<file path="src/rtl/demux1_n_buf.sv">
// demux1_n_buf
//   Routes each accepted payload to one of N output ports. Every port has its
//   own 2-entry FIFO, so a stalled consumer only blocks traffic that is headed
//   for its own port. A payload whose selector is out of range is accepted,
//   dropped, and flagged with a one-cycle err pulse.
//
// Parameters
//   LENGTH   payload width in bits
//   N        number of output ports (1..16)
//   SEL_BITS selector width
//
// Ports
//   clk        rising-edge clock for all state
//   rst        asynchronous, active-high reset
//   in_valid   producer offers in_data this cycle
//   in_ready   block accepts the offered payload this cycle
//   in_sel     destination port index of the offered payload
//   in_data    offered payload
//   out_valid  bit i: port i holds at least one payload
//   out_ready  bit i: consumer i takes the head payload this cycle
//   out_data   head payload of each port, packed [port][bit]
//   err        one-cycle pulse after an out-of-range in_sel was accepted
//
// Handshake: a transfer happens on a rising edge where valid && ready are both
// high. valid may not wait for ready; ready here depends only on in_sel and
// stored FIFO occupancy, never on out_ready, so there is no pass-through path.
module demux1_n_buf #(
  parameter int LENGTH   = 1,
  parameter int N        = 2,
  parameter int SEL_BITS = (N > 1) ? $clog2(N) : 1
) (
  input  logic                         clk,
  input  logic                         rst,
  input  logic                         in_valid,
  output logic                         in_ready,
  input  logic [SEL_BITS-1:0]          in_sel,
  input  logic [LENGTH-1:0]            in_data,
  output logic [N-1:0]                 out_valid,
  input  logic [N-1:0]                 out_ready,
  output logic [N-1:0][LENGTH-1:0]     out_data,
  output logic                         err
);

  // Per-port FIFO: head is the oldest entry and drives out_data directly,
  // tail only holds the second entry when count is 2.
  logic [N-1:0][1:0]        count_q;
  logic [N-1:0][LENGTH-1:0] head_q;
  logic [N-1:0][LENGTH-1:0] tail_q;

  logic [N-1:0] hit;      // one-hot decode of in_sel (all zero when out of range)
  logic         sel_bad;  // in_sel names no port
  logic [N-1:0] push;
  logic [N-1:0] pop;

  always_comb begin
    hit     = '0;
    sel_bad = 1'b0;
    if (N == 1) begin
      // Single port: the selector is ignored entirely.
      hit[0] = 1'b1;
    end else begin
      sel_bad = (32'(in_sel) >= 32'(N));
      for (int i = 0; i < N; i++) begin
        hit[i] = (32'(in_sel) == 32'(i));
      end
    end
  end

  // Ready defaults high so an out-of-range selector is always accepted (and
  // dropped); a real port only refuses when its FIFO is full.
  always_comb begin
    in_ready = 1'b1;
    for (int i = 0; i < N; i++) begin
      if (hit[i] && (count_q[i] == 2'd2)) in_ready = 1'b0;
    end
  end

  always_comb begin
    push      = '0;
    pop       = '0;
    out_valid = '0;
    for (int i = 0; i < N; i++) begin
      out_valid[i] = (count_q[i] != 2'd0);
      push[i]      = in_valid && in_ready && hit[i];
      pop[i]       = out_ready[i] && (count_q[i] != 2'd0);
    end
  end

  assign out_data = head_q;

  always_ff @(posedge clk or posedge rst) begin
    if (rst) begin
      count_q <= '0;
      head_q  <= '0;
      tail_q  <= '0;
      err     <= 1'b0;
    end else begin
      // in_ready is always 1 for a bad selector, so valid alone means accepted.
      err <= in_valid && sel_bad;
      for (int i = 0; i < N; i++) begin
        case (count_q[i])
          2'd0: begin
            if (push[i]) begin
              head_q[i]  <= in_data;
              count_q[i] <= 2'd1;
            end
          end
          2'd1: begin
            if (push[i] && pop[i]) begin
              // Head leaves and the new payload takes its place.
              head_q[i] <= in_data;
            end else if (push[i]) begin
              tail_q[i]  <= in_data;
              count_q[i] <= 2'd2;
            end else if (pop[i]) begin
              count_q[i] <= 2'd0;
            end
          end
          default: begin
            // Full: push is impossible because in_ready is low for this port.
            if (pop[i]) begin
              head_q[i]  <= tail_q[i];
              count_q[i] <= 2'd1;
            end
          end
        endcase
      end
    end
  end

endmodule

</file>
<file path="config.mk">
export PLATFORM = asap7
export DESIGN_NAME = demux1_n_buf
export DESIGN_NICKNAME = d
export VERILOG_FILES = /design/src/rtl/demux1_n_buf.sv
export SDC_FILE = /design/constraint.sdc
export NUM_CORES = 1
export LEC_CHECK = 0
export BUFFER_PORTS_ARGS = -buffer_cell BUFx2_ASAP7_75t_R
export CORE_UTILIZATION = 45
export CORNER = TC
export DETAILED_ROUTE_END_ITERATION = 8
export HOLD_SLACK_MARGIN = 12.0
export PLACE_DENSITY = 0.74
export SLEW_MARGIN = 0
export SYNTH_ARGS = -nofsm -noshare
export SYNTH_HDL_FRONTEND = slang
export SYNTH_SLANG_ARGS = --single-unit
</file>
<file path="constraint.sdc">
# times in ps, capacitances in fF
create_clock -name clk -period 185 [get_ports clk]
set_input_delay 37 -clock clk [delete_from_list [all_inputs] [get_ports clk]]
set_output_delay 37 -clock clk [all_outputs]
set_load 2 [all_outputs]
</file>
==> results.toml, run 1 <==
[outcome]
status = "finished, violations left"
failed_checks = "setup timing"

[route]
vias = 741
drc_errors = 0
drt_pass1_iterations = 2
dr.first_iter.drc_count = 7
wirelength_um = 195
antenna_left = 0
post_drt_wl_per_cell_um = 1.42
vias_per_cell = 5.41

[placement]
gp_congestion = 0.487
hpwl_um = 131
place_ws_ps = -4.32
post_dp_cell_area_um2 = 11.1
io_buffers = 11

[finish]
n_antenna_cell = 0
drive_above_1_share_pct = 50.5
fillers = 86
nNetsFinal = 116
fin_util_pct = 75.2
area_growth_pct = 55.5
fin_area_um2 = 13.0

[floorplan]
die_area_um2 = 39.8
die_h_um = 6.31
pin_count = 13
initial_core_util_pct = 48.4
core_area_um2 = 17.3
die_x_um = 6.31
floorplan.rows = 15

[timing]
setup_slack_ps = -37.8
hold_ws_ps = 25.4
tightestPinTransition_ps = 67.0
period_minus_slack_ps = 223
drv_slew = 0
hold_viol = 0
timing.final.setup_violations = 9
fmaxAchievable_mhz = 4490
relSlewSlack_pct = 79.1
fin_skew_ps = 3.10
post-route-period-util_pct = 120
grt_setup_unrepaired = "true"

[critical_path]
rr_worst_depth = 6
end_kind = "output pin"
critPathRequiredTime_ps = 148
cp-start-kind = "flop"
cp.arrival_ps = 186
crit_type = "flop to output pin"
crit_fanout = 2

[logic_synthesis]
yosys_warnings = 1
ys_seq_area_share_pct = 36.3
avgSynthCellArea_um2 = 0.125
ys_ff_latch = 8
synth.cell_area_um2 = 8.35
synth.distinct_cells = 24
syn_inst = 67

[clock_tree]
cts.reportedPaths.clkPinSlew_ps = 17
htreeDepth = 1
clk_root_buffer_cell = "BUFx2"
clock-sinks = 8
clockBufferDepth = 2
clkLatencyLatePin_ps = 39
cts_tree = "done"
cts_buffers = 3

[power_and_ir_drop]
power.density_nw_per_um2 = 16200
ir_worst_vdd_mv = 4.76
leakage_nw = 11.3
p_total_mw = 0.211

[global_route]
grt_max_degree = 9
grt_pass1_wl_um = 318
grtUsageTotal_pct = 6.33
grt_overflow_total = 0
grt_pass1_vias = 731

[min_path]
min_path_type = "input port to async pin"

[run]
maxCapViolCount = 0
-- state kept, by name (all words and copies together) (netlist names) --
register	flops
count_q	4
tail_q	2
out_data	2
-- worst max-delay path: stages (launching register included) --
cell	delay, ps
DFFASRHQNx1	68
INVx1	19
AND3x1	29
NOR2x1	11
BUFx3	20
-- Yosys cell counts --
| cell type | number | share of area (%) |
|---|---|---|
| AND2x2 | 2 | 2.1 |
| AO21x1 | 5 | 5.2 |
| OR5x1 | 1 | 1.4 |
| NAND3x1 | 1 | 1.9 |
| OR3x1 | 3 | 3.1 |
| DFFASRHQNx1 | 8 | 36 |
| BUFx2 | 4 | 3.5 |
| INVx1 | 8 | 4.2 |
| TIELOx1 | 1 | 0.52 |
| AOI22x1 | 1 | 1.7 |
| BUFx6f | 1 | 1.7 |
| OA22x2 | 1 | 1.7 |
| TIEHIx1 | 1 | 0.52 |
| AND2x4 | 1 | 1.7 |
| NAND2x1 | 6 | 6.3 |
| NOR2x1 | 4 | 4.2 |
| AOI21x1 | 5 | 7.0 |
| AO32x1 | 1 | 1.4 |
| BUFx3 | 1 | 1.0 |
| XNOR2x2 | 1 | 1.9 |
| OR2x2 | 2 | 2.1 |
| AND3x1 | 4 | 4.2 |
| OA21x2 | 4 | 4.9 |
| AND4x1 | 1 | 1.2 |
-- final timing paths --
path | from | endpoint | slack (ps)
setup / recovery | count_q[3] | in_ready | -38
hold / removal | rst | count_q[3] | 25
setup reg to reg | count_q[3] | tail_q[1] | -23
hold reg to reg | out_data[1] | out_data[1] | 60
max in group asynchronous | rst | out_data[0] | 139
min in group clk | out_ready[1] | count_q[2] | 28
-- placed cells by master, fill, tap and decap left out --
cell type	count
AND2x2	2
AND2x4	1
AND3x1	3
AND3x4	1
AND4x1	1
AO21x1	5
AO32x1	1
AOI21x1	5
AOI22x1	1
BUFx12f	1
BUFx2	11
BUFx3	23
BUFx6f	4
DFFASRHQNx1	8
INVx1	7
INVx2	1
NAND2x1	5
NAND2x2	1
NAND3x2	1
NOR2x1	4
OA21x2	4
OA22x2	1
OR2x2	2
OR3x1	3
OR5x1	1
TIEHIx1	8
TIELOx1	1
XNOR2x2	1
-- power breakdown --
part	switching, mW	leakage [nW]	total, mW	internal, mW
clock	0.0181	0.205	0.0347	0.0166
sequential	0.00890	1.39	0.0682	0.0593
combinational	0.0456	9.67	0.108	0.0626
total	0.0725	11.3	0.211	0.139
-- area by class of cell --
| type | instances | area [um2] | share of cell area, % |
|---|---|---|---|
| clock buffers | 3 | 0.219 | 1.68 |
| inverters | 8 | 0.365 | 2.81 |
| multi-input cells | 43 | 4.67 | 35.9 |
| flip-flops and latches | 8 | 3.03 | 23.3 |
| well taps | 30 | 0.875 | 6.73 |
| tie cells | 9 | 0.394 | 3.03 |
| repair buffers | 36 | 3.44 | 26.5 |
-- through the flow --
stage          TNS, ps  instances
3_5_place_dp     -7.10        123
3_3_place_gp     -4.85        123
2_1_floorplan        0         74
5_1_grt           -210        137
6_report          -166        137
4_1_cts           -150        135
-- logic make-up (layout without fill, tap and decap cells) --
| group | Yosys count | count (layout) | share of synthesized area, % |
|---|---|---|---|
| AND/OR/NAND/NOR | 25 | 25 | 28.3 |
| buffers and inverters | 14 | 47 | 10.5 |
| AO/OA/AOI/OAI | 17 | 17 | 22.0 |
| other | 2 | 9 | 1.05 |
| XOR/XNOR | 1 | 1 | 1.92 |
| flip-flops | 8 | 8 | 36.3 |
-- metal layers --
layer	part of all wire, %	wire, um	global-route usage, %
M2	35	68	11.9
M3	54	105	13.9
M4	6.7	13	2.37
M5	3.6	7	2.53
M6	0	0	0
M7	0	0	0
-- repair_timing --
item,4_1_cts,5_1_grt
gates resized for setup,13,2
hold buffers,1,0
setup buffers,8,2
pin swaps,8,4
endpoints found under the hold margin,4,0
endpoints found under the setup margin,8,11
(Power assumes the default switching activity.)
==> inputs of run 2 (changes only) <==
--- a/config.mk
+++ b/config.mk
@@ -6,11 +6,11 @@
 export NUM_CORES = 1
 export LEC_CHECK = 0
 export BUFFER_PORTS_ARGS = -buffer_cell BUFx2_ASAP7_75t_R
-export CORE_UTILIZATION = 45
+export CORE_UTILIZATION = 48
 export CORNER = TC
 export DETAILED_ROUTE_END_ITERATION = 8
 export HOLD_SLACK_MARGIN = 12.0
-export PLACE_DENSITY = 0.74
+export PLACE_DENSITY = 0.78
 export SLEW_MARGIN = 0
 export SYNTH_ARGS = -nofsm -noshare
 export SYNTH_HDL_FRONTEND = slang
==> results.toml, run 2 (same netlist as run 1, synthesis figures left out) <==
[clock_tree]
cts.reportedPaths.clkPinSlew_ps = 17
clockBufferDepth = 2
clock-sinks = 8
clkLatencyLatePin_ps = 38
cts_tree = "done"
htreeDepth = 1
cts_buffers = 3
clk_root_buffer_cell = "BUFx2"

[power_and_ir_drop]
leakage_nw = 10.5
pwr-share-seq_pct = 31.7
p_int_mw = 0.139
ir_worst_vdd_mv = 4.41
switchingPower_mw = 0.0728
p_total_mw = 0.211
p_comb_share_pct = 51.7
power.density_nw_per_um2 = 16700
swShare_pct = 34.4
clock_power_share_pct = 16.6

[route]
wirelength_um = 193
vias_per_cell = 5.54
wl_m4_um = 19
wl_m3_um = 104
highest_layer = "M5"
drc_errors = 0
antenna_left = 0
post_drt_wl_per_cell_um = 1.43
dr.first_iter.drc_count = 8
m2_length_um = 58
vias = 748
drt_pass1_iterations = 3

[outcome]
status = "finished, violations left"
failed_checks = "setup timing"

[placement]
hpwl_um = 123
post_dp_cell_area_um2 = 10.8
io_buffers = 11
dp.cells = 120
place_ws_ps = -7.03
gp_congestion = 0.488

[timing]
hold_viol = 0
tns_ps = -120
tightestPinTransition_ps = 70.3
hold_ws_ps = 22.5
timing.final.setup_violations = 10
fin_skew_ps = 0.0729
relSlewSlack_pct = 78.0
setup_slack_ps = -32.5
fmaxAchievable_mhz = 4600
post-route-period-util_pct = 118
period_minus_slack_ps = 217
drv_slew = 0
grt_setup_unrepaired = "true"

[critical_path]
reg2reg_slack_ps = -22
rr_worst_depth = 6
rr_endpoint = "out_data[0]"
crit_end = "in_ready"
cp-start-kind = "flop"
crit_type = "flop to output pin"
crit_start = "count_q[3]"
critPathRequiredTime_ps = 148
end_kind = "output pin"
crit_fanout = 2
r2r-start = "count_q[1]"
cp.arrival_ps = 180

[floorplan]
die_h_um = 6.17
core_area_um2 = 16.6
floorplan.rows = 15
pin_count = 13
initial_core_util_pct = 50.3
die_area_um2 = 38.1
die_x_um = 6.17

[global_route]
grt_overflow_total = 0
grt_pass1_vias = 707
grt_pass1_wl_um = 285
grtUsageTotal_pct = 6.49
grt_max_degree = 10

[finish]
fillers = 78
final_cell_mix = "BUFx3 (21), BUFx2 (11), DFFASRHQNx1 (8), TIEHIx1 (8), INVx1 (7)"
fin_area_um2 = 12.6
finalNonFillerCells = 135
n_antenna_cell = 0
final_common_cell = "BUFx3"
largest_reg_flops = 4
drive_above_1_share_pct = 49.5
nNetsFinal = 114
fin_util_pct = 76.0
area_growth_pct = 51.1
largest-register = "count_q"

[min_path]
min_path_type = "input port to flop"

[run]
maxCapViolCount = 0
[run 2: cell count changes in the layout (fill, tap and decap cells not counted), sizes merged]
cell  delta
BUF      -2
[run 2: metal layers]
metal	vias to the layer above	global-route usage, %
M5	0	3.72
M3	42	13.2
M7	-	0
M1	286	-
M2	407	12.3
M4	13	2.69
M6	0	0
[run 2: repair_timing]
action                                 CTS  global route
hold buffers                             1             0
pin swaps                                6             5
setup buffers                           11             2
endpoints found under the hold margin    8             0
gates resized for setup                 10             6
setup endpoints to repair                7            10
[run 2: cell type report]
| class | count | area, um2 | area share, % |
|---|---|---|---|
| Clock buffer | 3 | 0.219 | 1.73 |
| Multi-Input combinational cell | 43 | 4.59 | 36.4 |
| Timing Repair Buffer | 34 | 3.15 | 24.9 |
| Inverter | 8 | 0.365 | 2.89 |
| Sequential cell | 8 | 3.03 | 24.0 |
| Tap cell | 30 | 0.875 | 6.93 |
| Tie cell | 9 | 0.394 | 3.12 |
[run 2: power groups by stage]
stage               clock, mW  combinational, mW  sequential, mW
floorplan                   0             0.0546          0.0689
global placement            0             0.0758          0.0703
detailed placement          0             0.0771          0.0708
CTS                    0.0349              0.101          0.0669
global route           0.0367              0.113          0.0676
finish                 0.0351              0.109          0.0670
[run 2: worst min-delay path by stage]
stage / start / to / slack, ps / cells past startpoint
floorplan: rst / count_q[0] / 33 / 1
global placement: rst / out_data[1] / 54 / 2
detailed placement: rst / out_data[1] / 55 / 2
CTS: out_ready[0] / count_q[1] / 19 / 2
global route: out_ready[0] / count_q[1] / 22 / 2
finish: out_ready[0] / count_q[1] / 22 / 2
[run 2: worst max-delay path, stage by stage (launching register included)]
cell and delay, ps:
DFFASRHQNx1 63, INVx1 18, AND3x1 29, NOR2x1 11
BUFx3 20
==> inputs of run 3 (changes only) <==
--- a/config.mk
+++ b/config.mk
@@ -6,6 +6,7 @@
 export NUM_CORES = 1
 export LEC_CHECK = 0
 export BUFFER_PORTS_ARGS = -buffer_cell BUFx2_ASAP7_75t_R
+export CORE_MARGIN = 1.5
 export CORE_UTILIZATION = 48
 export CORNER = TC
 export DETAILED_ROUTE_END_ITERATION = 8
==> results.toml, run 3 (same netlist as run 1, synthesis figures left out) <==
[outcome]
status = "finished, violations left"
failed_checks = "setup timing"

[min_path]
min_path_type = "input port to flop"

[floorplan]
pin_count = 13
die_area_um2 = 51.4
initial_core_util_pct = 49.6
core_area_um2 = 16.8
die_x_um = 7.17
floorplan.rows = 15
die_h_um = 7.17

[finish]
fillers = 78
nNetsFinal = 115
final_cell_mix = "BUFx3 (20), BUFx2 (11), DFFASRHQNx1 (8), TIEHIx1 (8), BUFx6f (7)"
largest-register = "count_q"
fin_area_um2 = 12.9
largest_reg_flops = 4
final_common_cell = "BUFx3"
n_antenna_cell = 0
area_growth_pct = 54.5
drive_above_1_share_pct = 50.9

[timing]
relSlewSlack_pct = 77.8
fmaxAchievable_mhz = 4520
period_minus_slack_ps = 221
grt_setup_unrepaired = "true"
hold_viol = 0
setup_slack_ps = -36.1
post-route-period-util_pct = 120
fin_skew_ps = 0.188
tightestPinTransition_ps = 71.0
drv_slew = 0
timing.final.setup_violations = 9

[clock_tree]
clockBufferDepth = 2
cts_tree = "done"
htreeDepth = 1
clk_root_buffer_cell = "BUFx2"
cts_buffers = 3
cts.reportedPaths.clkPinSlew_ps = 16
clkLatencyLatePin_ps = 38
clock-sinks = 8

[power_and_ir_drop]
ir_worst_vdd_mv = 4.23
power.density_nw_per_um2 = 16200
leakage_nw = 11.3

[placement]
gp_congestion = 0.504
place_ws_ps = -8.82
io_buffers = 11
post_dp_cell_area_um2 = 10.8
hpwl_um = 128

[route]
drt_pass1_iterations = 3
drc_errors = 0
vias_per_cell = 5.50
antenna_left = 0
wirelength_um = 199
vias = 748
dr.first_iter.drc_count = 24
post_drt_wl_per_cell_um = 1.46

[run]
maxCapViolCount = 0

[critical_path]
cp.arrival_ps = 184
end_kind = "output pin"
crit_type = "flop to output pin"
crit_fanout = 3
critPathRequiredTime_ps = 148
cp-start-kind = "flop"

[global_route]
grt_max_degree = 10
grt_overflow_total = 0
grt_pass1_vias = 674
grtUsageTotal_pct = 4.77
grt_pass1_wl_um = 304
==> run 3: power breakdown <==
| part | internal (mW) | switching [mW] | total (mW) | leakage (nW) |
|---|---|---|---|---|
| logic | 0.0621 | 0.0448 | 0.107 | 9.68 |
| registers | 0.0593 | 0.00884 | 0.0682 | 1.39 |
| clock network | 0.0166 | 0.0176 | 0.0342 | 0.205 |
==> run 3: critical path, stage by stage, from the launching register on <==
cell,delay (ps)
DFFASRHQNx1,71
INVx2,15
AND3x1,28
NOR2x1,12
BUFx3,20
==> run 3: layout make-up <==
class	count	area, um2	share of cell area [%]
tie cells	9	0.394	3.05
well taps	30	0.875	6.78
clock buffers	3	0.219	1.69
flip-flops and latches	8	3.03	23.5
multi-input cells	43	4.65	36.0
inverters	8	0.379	2.94
repair buffers	35	3.35	26.0
==> run 3: worst paths after layout <==
kind	depth (start not counted)	to	start	slack (ps)
setup / recovery	4	in_ready	count_q[1]	-36
hold / removal	2	count_q[1]	out_ready[0]	21
setup reg to reg	6	out_data[0]	count_q[1]	-33
hold reg to reg	1	out_data[1]	out_data[1]	58
max in group asynchronous	3	tail_q[1]	rst	137
min in group asynchronous	3	tail_q[0]	rst	29
==> run 3: timing repair <==
item,4_1_cts,5_1_grt
hold buffers,0,1
endpoints found under the setup margin,6,10
endpoints found under the hold margin,0,6
setup buffers,11,1
pin swaps,6,2
gates resized for setup,18,4
==> run 3: per-stage QoR <==
step	util (%)	setup TNS [ps]	power (mW)	hold WS [ps]	cells
after floorplan	-	0	0.123	32.6	74
after global placement	64.0	-13.0	0.146	54.7	120
after detailed placement	64.0	-23.0	0.147	55.0	120
after CTS	74.4	-182	0.206	12.1	134
after global routing	76.6	-264	0.217	19.8	136
final	76.6	-220	0.209	21.1	136
==> run 3: per-layer routing <==
layer  vias to the layer above  part of all wire (%)  global-route usage (%)  wire length, um
M1                         288                     -                       -                -
M2                         396                    35                    9.96               70
M3                          53                    50                    9.39              100
M4                          11                    10                    1.82               20
M5                           0                   4.0                    2.10                8
M6                           0                     0                       0                0
M7                           -                     0                       0                0
